--- src/rtl/sequenciador_de_programa.sv ---
// Program sequencer: produces the fetch address each cycle and keeps a hardware
// return-address stack for CALL/RET, with sticky overflow/underflow flags.
module sequenciador_de_programa #(
  parameter int ADDR_WIDTH   = 16,
  parameter int OFFSET_WIDTH = 11,
  parameter int STACK_DEPTH  = 16,
  parameter int RESET_ADDR   = 0,
  localparam int DEPTH_W     = $clog2(STACK_DEPTH + 1)
) (
  input  logic                    clock,
  input  logic                    reset,
  input  logic [2:0]              op,
  input  logic                    cond,
  input  logic                    halt,
  input  logic [OFFSET_WIDTH-1:0] offset,
  input  logic [ADDR_WIDTH-1:0]   target,
  input  logic [ADDR_WIDTH-1:0]   Tbus,
  input  logic                    clear_fault,
  output logic [ADDR_WIDTH-1:0]   pc,
  output logic [DEPTH_W-1:0]      rs_depth,
  output logic                    rs_full,
  output logic                    rs_empty,
  output logic                    overflow,
  output logic                    underflow
);

  localparam int PTR_W = $clog2(STACK_DEPTH);

  typedef enum logic [2:0] {
    OP_NEXT  = 3'b000,
    OP_HOLD  = 3'b001,
    OP_BR    = 3'b010,
    OP_BRZ   = 3'b011,
    OP_JMP   = 3'b100,
    OP_CALL  = 3'b101,
    OP_RET   = 3'b110,
    OP_RET_T = 3'b111
  } op_e;

  logic [ADDR_WIDTH-1:0] stack_mem [STACK_DEPTH];
  logic [DEPTH_W-1:0]    depth;
  logic [DEPTH_W-1:0]    depth_dec;
  logic [PTR_W-1:0]      push_idx;
  logic [PTR_W-1:0]      top_idx;
  logic [ADDR_WIDTH-1:0] pc_inc;
  logic [ADDR_WIDTH-1:0] pc_rel;
  logic [ADDR_WIDTH-1:0] off_ext;
  logic                  do_push;

  assign off_ext   = ADDR_WIDTH'($signed(offset));
  assign pc_inc    = pc + ADDR_WIDTH'(1);
  assign pc_rel    = pc + off_ext;
  assign depth_dec = depth - DEPTH_W'(1);
  // Index slices are only used when depth is in range (push when not full, pop when not empty).
  assign push_idx  = depth[PTR_W-1:0];
  assign top_idx   = depth_dec[PTR_W-1:0];

  assign rs_depth = depth;
  assign rs_full  = (depth == DEPTH_W'(STACK_DEPTH));
  assign rs_empty = (depth == '0);

  assign do_push = !halt && (op_e'(op) == OP_CALL) && !rs_full;

  // Stack contents are don't-care after reset, so the array carries no reset.
  always_ff @(posedge clock) begin
    if (do_push) stack_mem[push_idx] <= pc_inc;
  end

  always_ff @(posedge clock or negedge reset) begin
    if (!reset) begin
      pc        <= ADDR_WIDTH'(RESET_ADDR);
      depth     <= '0;
      overflow  <= 1'b0;
      underflow <= 1'b0;
    end else begin
      if (clear_fault) begin
        overflow  <= 1'b0;
        underflow <= 1'b0;
      end
      // Fault assignments below come after the clear so a same-cycle fault wins.
      if (!halt) begin
        case (op_e'(op))
          OP_NEXT:  pc <= pc_inc;
          OP_HOLD:  pc <= pc;
          OP_BR:    pc <= pc_rel;
          OP_BRZ:   pc <= cond ? pc_rel : pc_inc;
          OP_JMP:   pc <= target;
          OP_CALL: begin
            if (rs_full) begin
              overflow <= 1'b1;
            end else begin
              pc    <= target;
              depth <= depth + DEPTH_W'(1);
            end
          end
          OP_RET: begin
            if (rs_empty) begin
              underflow <= 1'b1;
            end else begin
              pc    <= stack_mem[top_idx];
              depth <= depth_dec;
            end
          end
          OP_RET_T: pc <= Tbus;
          default:  pc <= pc;
        endcase
      end
    end
  end

endmodule

--- config.mk ---
export PLATFORM = asap7
export DESIGN_NAME = sequenciador_de_programa
export DESIGN_NICKNAME = d
export VERILOG_FILES = /design/src/rtl/sequenciador_de_programa.sv
export SDC_FILE = /design/constraint.sdc
export NUM_CORES = 1
export LEC_CHECK = 0
export ABC_AREA = 0
export BUFFER_PORTS_ARGS = -buffer_cell BUFx2_ASAP7_75t_R
export CORE_MARGIN = 1
export CORE_UTILIZATION = 45
export CORNER = WC
export CTS_CLUSTER_DIAMETER = 50
export CTS_CLUSTER_SIZE = 25
export DETAILED_ROUTE_END_ITERATION = 10
export HOLD_SLACK_MARGIN = 12.0
export MAX_ROUTING_LAYER = M5
export PLACE_DENSITY = 0.69
export SKIP_LAST_GASP = 1
export SYNTH_ARGS = -nofsm -noshare
export SYNTH_HDL_FRONTEND = slang
export SYNTH_SLANG_ARGS = --single-unit
--- constraint.sdc ---
# times in ps, capacitances in fF
create_clock -name clock -period 1100 [get_ports clock]
set_input_delay 220 -clock clock [delete_from_list [all_inputs] [get_ports clock]]
set_output_delay 220 -clock clock [all_outputs]
set_load 1 [all_outputs]
==> flow_summary.toml, run 1 <==
[sta]
worst-slew-pin-transition_ps = 300.5
timing.final.crit_share_pct = 74.91
hold_viol = 0
timing.final.ws_setup_ps = 276.0
hold_ws_ps = 96.58
setup_viol = 0
fin_crit_ps = 824.0
drv_slew = 0
max_slew_margin_pct = 6.080
finalSetupTns_ps = 0
timing.fmax_ghz = 1.214
clock_skew_ps = 13.94
grt_setup_unrepaired = "no"

[place]
dp_slack_ps = 202.7
place_hpwl_microns = 3361
dpl_cell_area_sq_um = 216.6
gp_congestion = 0.6520
port_buffers = 75
place_inst = 1877

[floorplanning]
die_w_microns = 23.82
initial_core_util_pct = 45.58
fp.coreArea_sq_um = 470.1
row_count = 80
num_io_pins = 76
fp.dieH_microns = 23.82
die-area_sq_um = 567.4

[cts]
cts-root-buf = "BUFx8"
path_clk_slew_ps = 31
clockBufferDepth = 3
cts.sinks = 279
cts_max_level = 1
ctsHoldBuffers = 0
post-cts-setup-buffers = 0
post_cts_resized = 0
cts_tree = "done"
cts_buffers = 15
clk_latency_ps = 123

[power]
total_power_mw = 1.164
p_leak_nw = 2506
p_per_area_nw_per_um2 = 5253
peakVddDrop_mv = 2.718

[yosys]
yosysTopAreaCell = "DFFHQNx1"
synth_seq_cells = 279
synth.area.top_cells = "DFFHQNx1 35%, AO21x1 12%, OA211x2 7.4%"
syn_area_per_cell_sq_um = 0.1228
yosysSeqAreaShare_pct = 38.91
synth.distinct_cells = 33
syn_inst = 1745
yosys_warnings = 1
synth.cell_area_sq_um = 214.3
synth.top_cell.area_share_pct = 34.84

[worst_hold_path]
holdPathEnd = "stack_mem[6][9]"
min-delay-start = "stack_mem[6][9]"
hold_depth = 2
min_path_type = "reg2reg"

[global_routing]
grt_pass1_vias = 13480
grt_max_degree = 78
grt.total_usage_pct = 13.85
globalRouteOverflowTotal = 0
grt_pass1_wl_microns = 7698

[setup_path]
cp_cell_sequence = "INVx2 > BUFx3 > BUFx2"
startpoint_type = "register"
crit_path_max_fanout = 43
crit_slowest_cell = "DFFASRHQNx1"
path_buf_inv = 3
r2r_slack_ps = 289
reg2reg_to = "stack_mem[9][14]"
cp.arrival_ps = 604
critPathKind = "reg2out"
cp-end-kind = "output port"
slowest_delay_ps = 168
r2r-start = "rs_depth[0]"
path_delay_family = "buffers and inverters"
required_ps = 880
reg2reg_depth = 6

[detailed_routing]
first_pass_iters = 4
dr.max_layer_used = "M5"
m3_length_microns = 2412
ant_nets = 0
drt_iter0_drc = 394
wl_m2_microns = 2088
routed_wl_microns = 5129
drc = 0
viasPerCell = 8.225
wire_per_inst_microns = 2.704
num_vias = 15600
dr_wl_m4_microns = 567

[final_layout]
synthToLayoutAreaGrowth_pct = 3.450
final_util_pct = 47.16
final_nets = 1786
antennaDiodeCount = 0
stdcell_area_sq_um = 221.7
layout-drive-gt1-share_pct = 25.27
layout.cells.non_filler = 1897

[job]
cap_violations = 0

[status]
run_status = "complete, no violations"
-- logic make-up after synthesis --
logic type | share of synthesized area (%)
and+or+nand+nor | 23.34
adders and majority gates | 0.2790
AOI/OAI and AO/OA | 25.42
xor gates and xnor gates | 3.674
other | 0.02041
DFF | 38.91
buffers and inverters | 8.356
-- sequential cells by signal, summed over array words and instances, names as in the netlist --
name,count
stack_mem,256
pc,16
rs_depth,5
overflow,1
underflow,1
-- worst max-delay path by stage --
stage	to	slack (ps)	cells after the start	start
6_report	rs_depth[0]	276	3	rs_depth[0]
5_1_grt	rs_depth[0]	248	3	rs_depth[0]
4_1_cts	rs_depth[0]	280	3	rs_depth[0]
3_5_place_dp	stack_mem[9][13]	203	9	op[1]
3_3_place_gp	stack_mem[9][12]	217	9	op[1]
2_1_floorplan	stack_mem[10][10]	421	10	op[1]
-- cell type report --
class                           instances  area (sq um)
Fill cell                            2368         248.4
Multi-Input combinational cell       1154         113.0
Sequential cell                       279         83.37
Timing Repair Buffer                   97         7.377
Inverter                              164         7.188
Clock buffer                           19         4.666
Tap cell                              160         4.666
Tie cell                               23         1.006
Clock inverter                          1        0.4374
-- cells in the mapped netlist --
master	number
AO22x1	13
AO33x2	4
AO222x2	3
NAND2x1	151
AOI21x1	3
NOR2x1	125
AOI211x1	3
BUFx3	1
XNOR2x2	37
AO32x1	8
DFFHQNx1	256
XNOR2x1	1
AND4x1	5
OR3x1	80
AO221x1	18
MAJx2	3
TIEHIx1	1
OR4x1	7
AND3x1	108
AND2x2	73
OA21x2	43
FAx1	1
DFFASRHQNx1	23
INVx1	164
AO211x2	1
AOI221x1	1
BUFx2	146
XOR2x2	11
AO21x1	294
OAI21x1	7
OA211x2	136
OR5x1	8
OR2x2	10
-- routing by layer --
metal	GRT usage [%]	vias up
M7	-	-
M2	27.02	8727
M4	2.235	44
M5	1.297	0
M3	21.14	954
M1	-	5877
M6	-	0
-- report_power, final --
part           internal (mW)  switching (mW)  total [mW]
clock                 0.0701          0.0804       0.151
combinational          0.274           0.281       0.557
sequential             0.397          0.0594       0.457
total                  0.741           0.421        1.16
-- cells in the final DEF, fill, tap and decap left out, drive strengths merged, types with 8 or more instances in the layout --
| cell | instances |
|---|---|
| AND2 | 73 |
| AND3 | 108 |
| AO21 | 294 |
| AO22 | 13 |
| AO221 | 18 |
| AO32 | 8 |
| BUF | 116 |
| DFFASRHQN | 23 |
| DFFHQN | 256 |
| INV | 164 |
| NAND2 | 151 |
| NOR2 | 125 |
| OA21 | 43 |
| OA211 | 136 |
| OR2 | 10 |
| OR3 | 80 |
| OR5 | 8 |
| TIEHI | 23 |
| XNOR2 | 38 |
| XOR2 | 11 |
-- worst register-to-register path: cells and delay by family, from the launching register on --
family          cells  stage delay (ps)
simple gates        3              306
flops               1              168
buf+inv             2              290
compound gates      1               23
Power figures use the tool's default switching activity.
==> inputs of run 2 (changes only) <==
Clock period 1100 ps to 790 ps, I/O delays scaled along.
==> run 2 against run 1 <==
Final area grew 0.74%. Die area is the same. Clock power grew 40%. Critical path depth grew 1. Clock skew grew 0.74 ps. Global-route usage grew 0.40 points. Worst setup slack lost 220 ps. Hold slack lost 39 ps. Largest power group unchanged.
==> flow_summary.toml, run 2 (same netlist as run 1, synthesis figures left out) <==
[place]
port_buffers = 75
place_inst = 1895
place_hpwl_microns = 3504
gp_congestion = 0.6848

[final_layout]
top_register = "stack_mem"
synthToLayoutAreaGrowth_pct = 4.212
antennaDiodeCount = 0
layout_common_cells = "294 x AO21x1, 256 x DFFHQNx1, 163 x INVx1"
multi_input_area_sq_um = 113.0
layout-drive-gt1-share_pct = 26.04
largest_reg_flops = 256
layout.cells.non_filler = 1915
final_nets = 1804
final_common_cell = "AO21x1"
n_fill_cell = 2357
ff_latch_area_sq_um = 83.37

[cts]
post_cts_resized = 0
cts_max_level = 1
clk_latency_ps = 126
post-cts-setup-buffers = 0
cts.sinks = 279
cts_buffers = 15
clockBufferDepth = 3
ctsHoldBuffers = 0
path_clk_slew_ps = 27
cts_tree = "done"
cts-root-buf = "BUFx8"

[floorplanning]
num_io_pins = 76
fp.coreArea_sq_um = 470.1
initial_core_util_pct = 45.58
fp.dieH_microns = 23.82
die-area_sq_um = 567.4
die_w_microns = 23.82
row_count = 80

[sta]
drv_slew = 0
max_slew_margin_pct = 18.23
hold_viol = 0
finalSetupTns_ps = 0
grt_setup_unrepaired = "no"
setup_viol = 0
hold_ws_ps = 57.14
clock_skew_ps = 14.68
worst-slew-pin-transition_ps = 261.7
fin_crit_ps = 730.0
timing.final.crit_share_pct = 92.40
timing.fmax_ghz = 1.370

[detailed_routing]
viasPerCell = 8.355
dr_wl_m4_microns = 687
ant_nets = 0
m3_length_microns = 2463
routed_wl_microns = 5316
wl_m2_microns = 2104
wire_per_inst_microns = 2.776
drt_iter0_drc = 313
first_pass_iters = 4
drc = 0
num_vias = 16000

[global_routing]
grt_pass1_vias = 13520
grt_pass1_wl_microns = 7864
globalRouteOverflowTotal = 0
grt.total_usage_pct = 14.26
grt_max_degree = 81

[setup_path]
cp_cell_sequence = "BUFx5 > BUFx5 > AND4x1 > BUFx2"
r2r_slack_ps = 73
crit_slowest_cell = "BUFx5"
crit_path_max_fanout = 60
critPathKind = "reg2out"
required_ps = 632
cp.arrival_ps = 572
slowest_delay_ps = 113
path_buf_inv = 3
startpoint_type = "register"
cp-end-kind = "output port"
crit_top_cell = "BUFx5"
path_delay_family = "buffers and inverters"

[status]
run_status = "complete, no violations"

[power]
peakVddDrop_mv = 3.883
p_per_area_nw_per_um2 = 7315
p_leak_nw = 2547

[worst_hold_path]
min_path_type = "in2async"

[job]
cap_violations = 0
[run 2: cell count changes in the layout (fill, tap and decap cells not counted)]
cell,delta
BUFx6f,+2
BUFx3,+7
BUFx2,+8
INVx8,+1
[run 2: stage by stage]
stage | total power, mW | utilization (%) | cell area (sq um) | setup WS, ps
after floorplan | 1.308 | - | 215.2 | 122.9
after global routing | 1.680 | 47.50 | 223.3 | 48.22
after detailed placement | 1.422 | 46.40 | 218.1 | 89.86
final | 1.633 | 47.50 | 223.3 | 60.03
after CTS | 1.625 | 47.50 | 223.3 | 70.60
after global placement | 1.419 | 46.40 | 218.1 | 90.81
[run 2: cell type report]
class / count / share of cell area (%)
flip-flops and latches: 279 / 37.34
clock buffers: 18 / 2.057
clock inverters: 2 / 0.2612
inverters: 164 / 3.219
repair buffers: 115 / 4.003
multi-input cells: 1154 / 50.58
tie cells: 23 / 0.4505
well taps: 160 / 2.089
[run 2: layer usage]
metal,global-route usage [%],vias up,share of wire [%]
M1,-,5913,-
M4,2.647,51,13
M3,21.42,1185,46
M7,-,-,0
M6,-,0,0
M2,27.97,8850,40
M5,1.240,0,1.1
[run 2: final timing paths]
| check | endpoint | depth (start not counted) | startpoint |
|---|---|---|---|
| worst min-delay path | underflow | 1 | reset |
| min in group clock | underflow | 3 | clear_fault |
| worst max register to register | pc[11] | 6 | rs_depth[1] |
| max in group asynchronous | pc[2] | 1 | reset |
| worst max-delay path | rs_empty | 4 | rs_depth[1] |
| worst min register to register | stack_mem[10][2] | 2 | stack_mem[10][2] |
[run 2: power by group]
part	internal (mW)	switching (mW)	leakage (nW)	total, mW
sequential	0.553	0.0773	818	0.631
clock	0.0977	0.114	106	0.212
combinational	0.385	0.404	1620	0.791
total	1.04	0.595	2550	1.63
[run 2: worst reg2reg max path: stages (launching register included)]
cell and delay (ps):
DFFASRHQNx1 95, BUFx5 75, BUFx5 117, AND4x1 115
AOI221x1 134, OA211x2 121, AO221x1 52
==> inputs of run 3 (changes only) <==
Settings changed: CTS_CLUSTER_DIAMETER 50 to not set, GPL_TIMING_DRIVEN set to 0.
==> run 3 against run 2 <==
Worst setup slack lost 20 ps. Clock-buffer cell count grew 8. Hold slack gained 6.4 ps. Flip-flop and latch count is the same. First-iteration DRC count grew 55%. Critical path depth grew 6. Clock skew shrank 2.9 ps. Register-to-register slack lost 33 ps. Cell count grew 6.0%. Utilization grew 1.9 points. Clock power grew 21%. Sequential share of layout area shrank 1.4 points. Critical path type is now reg2reg. Critical endpoint is now stack_mem[12][10]. Largest power group unchanged.
==> flow_summary.toml, run 3 (same netlist as run 1, synthesis figures left out) <==
[sta]
worst-slew-pin-transition_ps = 171.5
setup_viol = 0
fin_crit_ps = 750.1
timing.final.crit_share_pct = 94.94
clock_skew_ps = 11.75
drv_slew = 0
max_slew_margin_pct = 46.40
hold_viol = 0
timing.fmax_ghz = 1.333
finalSetupTns_ps = 0
grt_setup_unrepaired = "no"

[global_routing]
grt_pass1_vias = 14530
grt_pass1_wl_microns = 8878
grt.total_usage_pct = 16.76
grt_max_degree = 24
globalRouteOverflowTotal = 0

[cts]
cts-root-buf = "BUFx8"
post_cts_resized = 0
ctsHoldBuffers = 0
cts_buffers = 17
clk_latency_ps = 125
post-cts-setup-buffers = 0
cts_max_level = 1
clockBufferDepth = 3
path_clk_slew_ps = 25
cts.sinks = 279
cts_tree = "done"

[setup_path]
cp-end-kind = "register"
crit_path_max_fanout = 10
cp_cell_sequence = "BUFx2 > BUFx2 > BUFx2 > BUFx2 > BUFx2 > AND4x1 > BUFx2 > BUFx2 > NOR2x1 > AO21x1"
startpoint_type = "register"
required_ps = 901
cp.arrival_ps = 861
crit_slowest_cell = "BUFx2"
crit_top_cell = "BUFx2"
r2r_slack_ps = 40
path_delay_family = "buffers and inverters"
r2r-start = "rs_depth[1]"
critPathKind = "reg2reg"
slowest_delay_ps = 86
path_buf_inv = 7
cp-startpoint = "rs_depth[1]"

[detailed_routing]
wire_per_inst_microns = 3.093
drc = 0
routed_wl_microns = 6275
num_vias = 16990
ant_nets = 0
viasPerCell = 8.376
first_pass_iters = 4
drt_iter0_drc = 486

[worst_hold_path]
min_path_type = "in2async"

[final_layout]
ff_latch_area_sq_um = 83.37
top_register = "stack_mem"
largest_reg_flops = 256
final_util_pct = 49.41
final_common_cell = "AO21x1"
layout_common_cells = "294 x AO21x1, 256 x DFFHQNx1, 222 x BUFx2"
synthToLayoutAreaGrowth_pct = 8.403
n_fill_cell = 2433
final_nets = 1911
layout-drive-gt1-share_pct = 30.50
multi_input_area_sq_um = 113.0
antennaDiodeCount = 0

[floorplanning]
num_io_pins = 76
die-area_sq_um = 567.4
row_count = 80
fp.coreArea_sq_um = 470.1
fp.dieH_microns = 23.82
die_w_microns = 23.82
initial_core_util_pct = 45.58

[power]
p_leak_nw = 2704
p_per_area_nw_per_um2 = 7479
peakVddDrop_mv = 2.580

[place]
gp_congestion = 0.7129
place_hpwl_microns = 4678
port_buffers = 73

[job]
cap_violations = 0

[status]
run_status = "complete, no violations"
## run 3: cell count changes in the layout (fill, tap and decap cells not counted), sizes merged
cell / before / now
BUF: 133 / 246
INV: 165 / 166
## run 3: path summary, 6_finish.rpt
check | end | cells past startpoint
hold / removal | pc[12] | 1
min in group clock | overflow | 3
hold reg to reg | stack_mem[14][7] | 2
setup / recovery | stack_mem[12][10] | 10
max in group asynchronous | pc[5] | 1
setup reg to reg | stack_mem[12][10] | 10
## run 3: metal layers
metal  track usage [%]  routed length, microns  vias up
M1                   -                       -     6133
M2               30.75                    2284     9386
M3               26.97                    3047     1390
M4               2.737                     836       85
M5               1.789                     106        0
M6                   -                       0        0
M7                   -                       0        -
## run 3: area by class of cell
class | count | area share (%)
clock buffers | 26 | 2.806
tie cells | 23 | 0.4331
plain buffers | 147 | 4.620
multi-input cells | 1154 | 48.63
flip-flops and latches | 279 | 35.89
well taps | 160 | 2.009
inverters | 164 | 3.088
clock inverters | 3 | 0.2323
repair buffers | 73 | 2.291
## run 3: through the flow
step           setup slack [ps]  cells  power, mW  hold slack (ps)  instance area [sq um]
6_report                  39.94   2029      1.737            63.56                  232.3
5_1_grt                   29.23   2029      1.775            64.43                  232.3
4_1_cts                   53.55   2029      1.719            63.60                  232.3
3_5_place_dp              60.44   2000      1.471            95.99                  225.2
3_3_place_gp              63.96   2000      1.467            96.00                  225.2
2_1_floorplan             122.9   1767      1.308            94.21                  215.2
## run 3: report_power, final
group          total [mW]  switching [mW]  internal (mW)  leakage, nW
clock               0.256           0.120          0.136          145
combinational       0.851           0.442          0.407         1740
sequential          0.630          0.0763          0.553          818
total                1.74           0.638           1.10         2700
